`src/rtl/sw_debounce_leds.sv`:
```
// Switch synchroniser/debouncer driving registered LED gates, event and press counter.
// Optional heartbeat divider enabled by defining HEARTBEAT_EN.
module sw_debounce_leds #(
    parameter int NUM_SW          = 2,
    parameter int DEBOUNCE_CYCLES = 1000,
    parameter int CNT_W           = 4,
    parameter int BLINK_DIV_W     = 24
) (
    input  logic              clk,
    input  logic              rst_n,
    input  logic [NUM_SW-1:0] sw,
    input  logic              cnt_clr,
    output logic [NUM_SW-1:0] led_sw,
    output logic              led_and,
    output logic              led_or,
    output logic              led_xor,
    output logic              led_event,
    output logic [CNT_W-1:0]  led_cnt,
    output logic              led_heartbeat
);

    localparam int DW = $clog2(DEBOUNCE_CYCLES + 1);
    localparam logic [DW-1:0] DC_LAST = DW'(DEBOUNCE_CYCLES - 1);

    logic [NUM_SW-1:0] r_sync1;
    logic [NUM_SW-1:0] r_sync2;
    logic [NUM_SW-1:0] r_stable;
    logic [NUM_SW-1:0] r_stable_q;
    logic [DW-1:0]     r_dcnt [NUM_SW];
    logic              r_and;
    logic              r_or;
    logic              r_xor;
    logic              r_event;
    logic [CNT_W-1:0]  r_cnt;
    logic              w_rise;

    always_ff @(posedge clk or negedge rst_n) begin
        if (!rst_n) begin
            r_sync1  <= '0;
            r_sync2  <= '0;
            r_stable <= '0;
            for (int i = 0; i < NUM_SW; i++) begin
                r_dcnt[i] <= '0;
            end
        end else begin
            r_sync1 <= sw;
            r_sync2 <= r_sync1;
            // A non-zero count means this channel is pending a new level.
            for (int i = 0; i < NUM_SW; i++) begin
                if (r_sync2[i] == r_stable[i]) begin
                    r_dcnt[i] <= '0;
                end else if (r_dcnt[i] == DC_LAST) begin
                    r_stable[i] <= r_sync2[i];
                    r_dcnt[i]   <= '0;
                end else begin
                    r_dcnt[i] <= r_dcnt[i] + 1'b1;
                end
            end
        end
    end

    assign w_rise = r_stable[0] & ~r_stable_q[0];

    always_ff @(posedge clk or negedge rst_n) begin
        if (!rst_n) begin
            r_stable_q <= '0;
            r_and      <= 1'b0;
            r_or       <= 1'b0;
            r_xor      <= 1'b0;
            r_event    <= 1'b0;
            r_cnt      <= '0;
        end else begin
            r_stable_q <= r_stable;
            r_and      <= &r_stable;
            r_or       <= |r_stable;
            r_xor      <= ^r_stable;
            r_event    <= |(r_stable ^ r_stable_q);
            if (cnt_clr) begin
                r_cnt <= '0;
            end else if (w_rise) begin
                r_cnt <= r_cnt + 1'b1;
            end
        end
    end

`ifdef HEARTBEAT_EN
    logic [BLINK_DIV_W-1:0] r_div;

    always_ff @(posedge clk or negedge rst_n) begin
        if (!rst_n) begin
            r_div <= '0;
        end else begin
            r_div <= r_div + 1'b1;
        end
    end

    assign led_heartbeat = r_div[BLINK_DIV_W-1];
`else
    // Width only matters with the divider; this is constant 0.
    assign led_heartbeat = (BLINK_DIV_W < 0);
`endif

    assign led_sw    = r_stable;
    assign led_and   = r_and;
    assign led_or    = r_or;
    assign led_xor   = r_xor;
    assign led_event = r_event;
    assign led_cnt   = r_cnt;

endmodule

```
`config.mk`:
```
export PLATFORM = asap7
export DESIGN_NAME = sw_debounce_leds
export DESIGN_NICKNAME = d
export VERILOG_FILES = /design/src/rtl/sw_debounce_leds.sv
export SDC_FILE = /design/constraint.sdc
export NUM_CORES = 1
export LEC_CHECK = 0
export BUFFER_PORTS_ARGS = -buffer_cell BUFx4_ASAP7_75t_R
export CAP_MARGIN = 5
export CORE_MARGIN = 1.5
export CORE_UTILIZATION = 30
export CORNER = TC
export CTS_BUF_LIST = BUFx8_ASAP7_75t_R BUFx16f_ASAP7_75t_R
export CTS_CLUSTER_DIAMETER = 20
export DETAILED_ROUTE_END_ITERATION = 6
export PLACE_DENSITY = 0.58
export RECOVER_POWER = 100
export SYNTH_ARGS = -nofsm -noshare
export SYNTH_HDL_FRONTEND = slang
export SYNTH_SLANG_ARGS = --single-unit
export TNS_END_PERCENT = 20
```
`constraint.sdc`:
```
# times in ps, capacitances in fF
create_clock -name clk -period 330 [get_ports clk]
set_input_delay 66 -clock clk [delete_from_list [all_inputs] [get_ports clk]]
set_output_delay 66 -clock clk [all_outputs]
set_load 3 [all_outputs]
```
==> metrics.md, run 1 <==
| Metric | Value |
|---|---|
| Status | finished clean |
| WL M2 | 133 um |
| Starting density of the core | 0.308 |
| Cells after Synth | 141 |
| CP Class | register to primary output |
| Antenna Diode Count | 0 |
| Avg Cell Area, Syn | 0.166 um2 |
| Clk slew on worst S/H paths | 15 ps |
| M4 WL post-DR | 17 um |
| Setup crit start kind | register |
| DR pass1 iterations | 2 |
| Post-Syn Area | 23.5 um2 |
| Routability cong. | 0.496 |
| Yosys warns | 1 |
| Max-slew violation count | 0 |
| CTS Buf Count | 5 |
| Slew at the pin closest to its max-slew limit | 156 ps |
| Grt total ovfl | 0 |
| Max cap viols | 0 |
| Multi-input gate area | 8.68 um2 |
| Largest net degree at the start of global routing | 37 |
| Hold Vio Cnt, Final | 0 |
| Max rail drop VDD | 1.81 mV |
| M3 wire len | 165 um |
| Vias per inst | 5.20 |
| Total track usage | 0.0306 |
| Hold Buf Count CTS | 0 |
| Hold Path Class | primary input to register |
| Vias in the first global route | 1255 |
| DR iter-0 viols | 55 |
| Drt drc | 0 |
| Die area | 140 um2 |
| Clock Latency Late Sink | 47 ps |
| FF+latch count, synth | 36 |
| R2r startpoint | r_dcnt[0] |
| Max_slew headroom | 0.514 |
| Fmax achieved | 3520 MHz |
| Die extent in x | 11.8 um |
| Yosys cell types | 24 |
| Post-DP HPWL | 238 um |
| Clock Path Buffers | 2 |
| Delay-heaviest family, CP | flip-flops |
| Layout net count | 198 |
| Worst-path cell chain | INVx1 > BUFx4 |
| # IOs | 16 |
| Critical path data required time | 264 ps |
| Power per cell area | 6950 nW/um2 |
| Root buf cell | BUFx8 |
| Minimum clock period | 284 ps |
| Share of cells above drive strength 1 | 0.268 |
| CP Capture Type | primary output |
| Setup crit start | led_sw[0] |
| Worst Path Buf+Inv | 2 |
| # setup viols final | 0 |
| Layout Area Growth over Synthesis | 23.9% |
| DP Worst Slack | 66.4 ps |
| Setup_tns | 0 ps |
| Worst-path maximum fanout | 8 |
| Worst Skew | 1.80 ps |
| Final ANT Viol Nets | 0 |
| I/O Buffers | 14 |
| WP data arrival | 218 ps |
| Hold path startpoint | sw[1] |
| Via count | 1341 |
| Register Area | 13.6 um2 |
| Sequential element share of the synthesized area | 0.582 |
| Row cnt | 32 |
| TritonCTS clock tree | done |
| Final cycle utilization of the critical path | 0.862 |
| Largest stage delay on the critical path | 93 ps |
| Setup Buffers After CTS | 0 |
| Core area | 76.0 um2 |
| Depth of the CTS H-tree | 2 |
| Worst setup margin | 45.6 ps |
| Die Height | 11.8 um |
| RSZ-0062 raised after global routing | false |
| DR WL/cell | 1.27 um |
| CTS resizes | 0 |
| Post-Route WL | 327 um |
| Commonest cells after routing, fill and taps aside | DFFASRHQNx1, TIEHIx1, NAND2x1 |
| Clock Sinks | 36 |
| # fillers | 373 |
| Slowest stage cell, crit path | DFFASRHQNx1 |
| First-pass GRT wire length | 546 um |
| Leak | 19.5 nW |
==> cells in the mapped netlist <==
library cell	instances	area share
TIELOx1	1	0.0019
AND2x2	10	0.037
OR4x2	1	0.0050
AO21x1	1	0.0037
DFFASRHQNx1	36	0.58
OAI21x1	4	0.020
AND5x1	3	0.015
NAND2x1	17	0.063
TIEHIx1	1	0.0019
NOR2x1	1	0.0037
XOR2x2	8	0.055
AND4x1	1	0.0044
OR3x1	8	0.030
OA21x2	2	0.0087
OR5x1	3	0.015
AND2x4	1	0.0062
AND3x1	11	0.041
AND3x2	1	0.0044
BUFx2	4	0.012
OR4x1	4	0.017
INVx1	16	0.030
OA211x2	1	0.0050
XNOR2x2	5	0.034
OR2x2	1	0.0037
==> where the power goes <==
part	total [mW]	internal, mW	switching, mW	leakage [nW]
clock	0.107	0.0631	0.0440	1.53
sequential	0.0816	0.0790	0.00262	5.30
combinational	0.0134	0.00512	0.00828	12.7
==> final cells by class <==
class / count / area share
clock buffers: 6 / 0.0361
clock inverters: 2 / 0.00401
inverters: 16 / 0.0241
multi-input cells: 83 / 0.298
flip-flops and latches: 36 / 0.469
well taps: 64 / 0.0642
tie cells: 37 / 0.0557
repair buffers: 14 / 0.0481
==> worst paths after layout <==
check                             endpoint  slack (ps)  depth (start not counted)
worst max-delay path             led_sw[0]          46                          2
worst min-delay path            r_sync1[1]          27                          1
worst max register to register   r_dcnt[8]          64                          4
worst min register to register  r_sync2[0]          45                          1
max in group asynchronous        r_dcnt[1]         254                          1
min in group asynchronous          led_xor          44                          1
==> per-stage QoR <==
| stage | hold slack [ps] | util | area [um2] | cells | total power [mW] |
|---|---|---|---|---|---|
| finish | 27.4 | 0.382 | 29.1 | 258 | 0.202 |
| detailed placement | 47.3 | 0.368 | 28.0 | 250 | 0.0972 |
| global route | 25.4 | 0.382 | 29.1 | 258 | 0.209 |
| global placement | 47.2 | 0.368 | 28.0 | 250 | 0.0971 |
| floorplan | 44.8 | - | 25.0 | 176 | 0.0929 |
| CTS | 26.6 | 0.383 | 29.2 | 258 | 0.205 |
==> layer usage <==
layer	vias up	GRT usage	part of all wire
M7	-	0	0
M6	0	0	0
M2	768	0.0636	0.41
M3	34	0.0576	0.50
M1	526	-	-
M5	0	0.0155	0.031
M4	13	0.0145	0.052
==> cell families after synthesis <==
kind of cell    synth area share
compound gates            0.0373
other cells              0.00373
simple gates               0.246
flops                      0.582
buf+inv                   0.0423
xor+xnor                  0.0889
==> registers in the layout, summed over array words and instances (netlist names) <==
| signal | count |
|---|---|
| led_and | 1 |
| led_sw | 2 |
| led_or | 1 |
| r_dcnt | 20 |
| led_xor | 1 |
| r_stable_q | 2 |
| led_cnt | 4 |
| r_sync2 | 2 |
| led_event | 1 |
| r_sync1 | 2 |
No activity file was read; power rests on OpenSTA's default activity.
==> inputs of run 2 (changes only) <==
--- a/config.mk
+++ b/config.mk
@@ -8,12 +8,12 @@
 export BUFFER_PORTS_ARGS = -buffer_cell BUFx4_ASAP7_75t_R
 export CAP_MARGIN = 5
 export CORE_MARGIN = 1.5
-export CORE_UTILIZATION = 30
+export CORE_UTILIZATION = 58
 export CORNER = TC
 export CTS_BUF_LIST = BUFx8_ASAP7_75t_R BUFx16f_ASAP7_75t_R
 export CTS_CLUSTER_DIAMETER = 20
 export DETAILED_ROUTE_END_ITERATION = 6
-export PLACE_DENSITY = 0.58
+export PLACE_DENSITY = 0.9
 export RECOVER_POWER = 100
 export SYNTH_ARGS = -nofsm -noshare
 export SYNTH_HDL_FRONTEND = slang
==> constraint.sdc (replaced) <==
# times in ps, capacitances in fF
create_clock -name clk -period 310 [get_ports clk]
set_input_delay 62 -clock clk [delete_from_list [all_inputs] [get_ports clk]]
set_output_delay 62 -clock clk [all_outputs]
set_load 3 [all_outputs]
==> metrics.md, run 2 (synthesized netlist as in run 1, its figures left out) <==
| Metric | Value |
|---|---|
| Layout Area Growth over Synthesis | 22.3% |
| Post-DP HPWL | 244 um |
| Final core occ | 0.731 |
| Depth of the CTS H-tree | 2 |
| First-pass GRT wire length | 576 um |
| Leak | 19.7 nW |
| Vias in the first global route | 1308 |
| Worst Skew | 2.06 ps |
| Top reg by flops | r_dcnt |
| Worst-path maximum fanout | 8 |
| Drt drc | 0 |
| Register share of total power | 0.387 |
| M3 wire len | 180 um |
| P_int | 167 uW |
| RSZ-0062 raised after global routing | false |
| Reg2reg setup slack | 42 ps |
| Hold Vio Cnt, Final | 0 |
| Max cap viols | 0 |
| DP Worst Slack | 45.2 ps |
| Final cycle utilization of the critical path | 0.900 |
| Slowest stage cell, crit path | DFFASRHQNx1 |
| Post-Route WL | 330 um |
| Final ANT Viol Nets | 0 |
| Status | finished clean |
| Net switching power | 57.6 uW |
| Root buf cell | BUFx8 |
| Starting density of the core | 0.598 |
| # fillers | 160 |
| Clock Path Buffers | 2 |
| Die area | 87.6 um2 |
| # IOs | 16 |
| DR pass1 iterations | 2 |
| Hold Buf Count CTS | 0 |
| Largest net degree at the start of global routing | 37 |
| Worst Path Buf+Inv | 2 |
| Setup_tns | 0 ps |
| Worst setup margin | 31.0 ps |
| Worst-path cell chain | INVx1 > BUFx4 |
| DR iter-0 viols | 37 |
| TritonCTS clock tree | done |
| Core area | 39.2 um2 |
| Row cnt | 23 |
| Clock Latency Late Sink | 47 ps |
| CP Class | register to primary output |
| Power per cell area | 7830 nW/um2 |
| I/O Buffers | 14 |
| Final hold slack | 23.8 ps |
| Setup crit start kind | register |
| Largest stage delay on the critical path | 92 ps |
| Max reg flops | 20 |
| Clock Sinks | 36 |
| Antenna Diode Count | 0 |
| Die Height | 9.36 um |
| Max-slew violation count | 0 |
| Total track usage | 0.0501 |
| Slew at the pin closest to its max-slew limit | 150 ps |
| Max_slew headroom | 0.532 |
| Placement-stage cell area | 27.5 um2 |
| M4 WL post-DR | 26 um |
| Minimum clock period | 279 ps |
| Sw Share | 0.256 |
| Vias per inst | 5.76 |
| Critical path data required time | 248 ps |
| Grt total ovfl | 0 |
| WL M2 | 111 um |
| DR WL/cell | 1.38 um |
| Fmax achieved | 3580 MHz |
| CP Capture Type | primary output |
| Setup Buffers After CTS | 0 |
| Cell area after layout | 28.7 um2 |
| Routability cong. | 0.524 |
| # setup viols final | 0 |
| Delay-heaviest family, CP | flip-flops |
| Comb pwr share | 0.064 |
| Layout net count | 198 |
| Commonest cells after routing, fill and taps aside | DFFASRHQNx1, TIEHIx1, NAND2x1 |
| Clk slew on worst S/H paths | 15 ps |
| Max rail drop VDD | 3.74 mV |
| Hold Path Class | primary input to register |
| Clock power share | 0.549 |
| Via count | 1383 |
| CTS Buf Count | 5 |
| Share of cells above drive strength 1 | 0.268 |
| WP data arrival | 217 ps |
| Die extent in x | 9.36 um |
| CTS resizes | 0 |
[run 2: changes by cell type in the layout (fill, tap and decap cells not counted), sizes merged]
cell  previous run  this run
BUF             20        21
INV             18        17
[run 2: routing by layer]
layer | GRT usage | vias to the layer above | part of all wire
M1 | - | 526 | -
M2 | 0.0986 | 773 | 0.34
M3 | 0.105 | 69 | 0.55
M4 | 0.0219 | 15 | 0.079
M5 | 0.0193 | 0 | 0.033
M6 | 0 | 0 | 0
M7 | 0 | - | 0
[run 2: path summary, 6_finish.rpt]
check | start | end | cells after the start
setup / recovery | led_sw[0] | led_sw[0] | 2
hold / removal | sw[0] | r_sync1[0] | 1
setup reg to reg | r_dcnt[0] | r_dcnt[8] | 4
hold reg to reg | r_sync1[0] | r_sync2[0] | 1
max in group asynchronous | rst_n | r_dcnt[2] | 1
min in group asynchronous | rst_n | led_and | 1
[run 2: cell type report]
cell class                 instances  area, um2  share of cell area
inverter                          16      0.700              0.0244
sequential                        36       13.6               0.476
multi-input combinational         83       8.68               0.302
tie                               37       1.62              0.0564
clock buffer                       7       1.22              0.0427
clock inverter                     1     0.0729             0.00254
timing repair buffer              14       1.40              0.0488
tap                               46       1.34              0.0468
[run 2: stage by stage]
stage,cells,power [mW]
floorplan,176,0.0989
global placement,232,0.103
detailed placement,232,0.103
CTS,240,0.226
global route,240,0.232
finish,240,0.225
[run 2: power by group through the flow]
stage               clock (mW)  sequential, mW  combinational [mW]
CTS                      0.124          0.0869              0.0146
floorplan                    0          0.0886              0.0103
global placement             0          0.0887              0.0143
finish                   0.123          0.0869              0.0145
global route             0.130          0.0870              0.0154
detailed placement           0          0.0888              0.0145
==> inputs of run 3 (changes only) <==
--- a/config.mk
+++ b/config.mk
@@ -15,6 +15,7 @@
 export DETAILED_ROUTE_END_ITERATION = 6
 export PLACE_DENSITY = 0.9
 export RECOVER_POWER = 100
+export REMOVE_ABC_BUFFERS = 1
 export SYNTH_ARGS = -nofsm -noshare
 export SYNTH_HDL_FRONTEND = slang
 export SYNTH_SLANG_ARGS = --single-unit
==> metrics.md, run 3 (synthesized netlist as in run 1, its figures left out) <==
| Metric | Value |
|---|---|
| # setup viols final | 0 |
| Delay-heaviest family, CP | flip-flops |
| DR iter-0 viols | 15 |
| Grt total ovfl | 0 |
| Hold Vio Cnt, Final | 0 |
| Status | finished clean |
| Setup Buffers After CTS | 0 |
| Vias in the first global route | 1315 |
| Largest stage delay on the critical path | 91 ps |
| Antenna Diode Count | 0 |
| Reg2reg end | r_dcnt[8] |
| DR WL/cell | 1.39 um |
| # fillers | 167 |
| Vias per inst | 5.70 |
| Final Power | 201 uW |
| Largest net degree at the start of global routing | 37 |
| Endpoint, Worst Hold | r_sync1[1] |
| Post-Route WL | 332 um |
| First-pass GRT wire length | 558 um |
| R2r worst-path depth | 4 |
| Drt drc | 0 |
| Post-DP HPWL | 253 um |
| Fmax achieved | 3590 MHz |
| Hold path depth | 1 |
| Worst-path cell chain | INVx1 > BUFx4 |
| Share of cells above drive strength 1 | 0.259 |
| Critical path data required time | 248 ps |
| Core area | 39.2 um2 |
| Die Height | 9.36 um |
| Commonest cells after routing, fill and taps aside | DFFASRHQNx1, TIEHIx1, INVx1, NAND2x1, BUFx4 |
| Max rail drop VDD | 3.13 mV |
| Layout Area Growth over Synthesis | 20.9% |
| WL M2 | 106 um |
| Reg2reg setup slack | 42 ps |
| Total track usage | 0.0504 |
| M4 WL post-DR | 28 um |
| Root buf cell | BUFx8 |
| Worst Skew | 2.45 ps |
| CP Class | register to primary output |
| Top reg by flops | r_dcnt |
| Die extent in x | 9.36 um |
| Placed Cells | 232 |
| Layout net count | 198 |
| Final cycle utilization of the critical path | 0.898 |
| Routability cong. | 0.517 |
| Clock Latency Late Sink | 47 ps |
| CTS Buf Count | 5 |
| Fin cells | 239 |
| Multi-input gate area | 8.68 um2 |
| Row cnt | 23 |
| Worst-path maximum fanout | 8 |
| I/O Buffers | 14 |
| Worst Path Buf+Inv | 2 |
| Max_slew headroom | 0.540 |
| Power per cell area | 7100 nW/um2 |
| Hold path startpoint | sw[1] |
| Max cap viols | 0 |
| Register Area | 13.6 um2 |
| CTS resizes | 0 |
| TritonCTS clock tree | done |
| Starting density of the core | 0.598 |
| R2r startpoint | r_dcnt[0] |
| DR pass1 iterations | 2 |
| RSZ-0062 raised after global routing | false |
| Clock Path Buffers | 2 |
| Slowest stage cell, crit path | DFFASRHQNx1 |
| Final ANT Viol Nets | 0 |
| WP data arrival | 216 ps |
| Minimum clock period | 278 ps |
| Setup crit start kind | register |
| Clock Sinks | 36 |
| Setup_tns | 0 ps |
| Max reg flops | 20 |
| Clk slew on worst S/H paths | 14 ps |
| Max-slew violation count | 0 |
| Depth of the CTS H-tree | 2 |
| Leak | 19.2 nW |
| Die area | 87.6 um2 |
| # IOs | 16 |
| Hold Path Class | primary input to register |
| M3 wire len | 187 um |
| Via count | 1362 |
| Hold Buf Count CTS | 0 |
| Slew at the pin closest to its max-slew limit | 147 ps |
| CP Capture Type | primary output |
-- run 3: stage by stage --
step | area, um2 | util | setup slack [ps] | hold WS (ps)
after floorplan | 24.7 | - | 53.4 | 40.8
after global placement | 27.5 | 0.700 | 49.6 | 46.9
after detailed placement | 27.5 | 0.700 | 45.4 | 47.9
after CTS | 28.4 | 0.725 | 32.8 | 23.5
after global routing | 28.4 | 0.723 | 26.6 | 22.2
final | 28.4 | 0.723 | 31.7 | 24.0
-- run 3: worst max-delay path by stage --
stage / cells past startpoint / startpoint / slack (ps) / to
after global routing: 2 / led_sw[0] / 27 / led_sw[0]
final: 2 / led_sw[0] / 32 / led_sw[0]
after global placement: 4 / r_dcnt[0] / 50 / r_dcnt[8]
after detailed placement: 4 / r_dcnt[0] / 45 / r_dcnt[8]
after CTS: 2 / led_sw[0] / 33 / led_sw[0]
after floorplan: 4 / r_dcnt[0] / 53 / r_dcnt[8]
-- run 3: report_power, final --
group | total [mW] | switching, mW | internal, mW | leakage [nW]
combinational | 0.0143 | 0.00884 | 0.00546 | 12.7
sequential | 0.0871 | 0.00293 | 0.0841 | 5.30
clock | 0.0999 | 0.0437 | 0.0562 | 1.27
total | 0.201 | 0.0555 | 0.146 | 19.2
-- run 3: layout make-up --
| class | count | share of cell area |
|---|---|---|
| clock buffer | 5 | 0.0308 |
| clock inverter | 2 | 0.00360 |
| inverter | 16 | 0.0247 |
| multi-input combinational | 83 | 0.306 |
| sequential | 36 | 0.481 |
| tap | 46 | 0.0473 |
| tie | 37 | 0.0571 |
| timing repair buffer | 14 | 0.0494 |
-- run 3: metal layers --
metal,GRT usage,vias to the layer above,share of wire
M7,0,-,0
M6,0,0,0
M5,0.0222,0,0.030
M4,0.0219,14,0.084
M3,0.112,72,0.56
M2,0.0890,751,0.32
M1,-,525,-
-- run 3: worst reg2reg max path: cells and delay by family (launching register included) --
family	cells	stage delay [ps]
xor+xnor	1	37
simple gates	3	139
flops	1	75
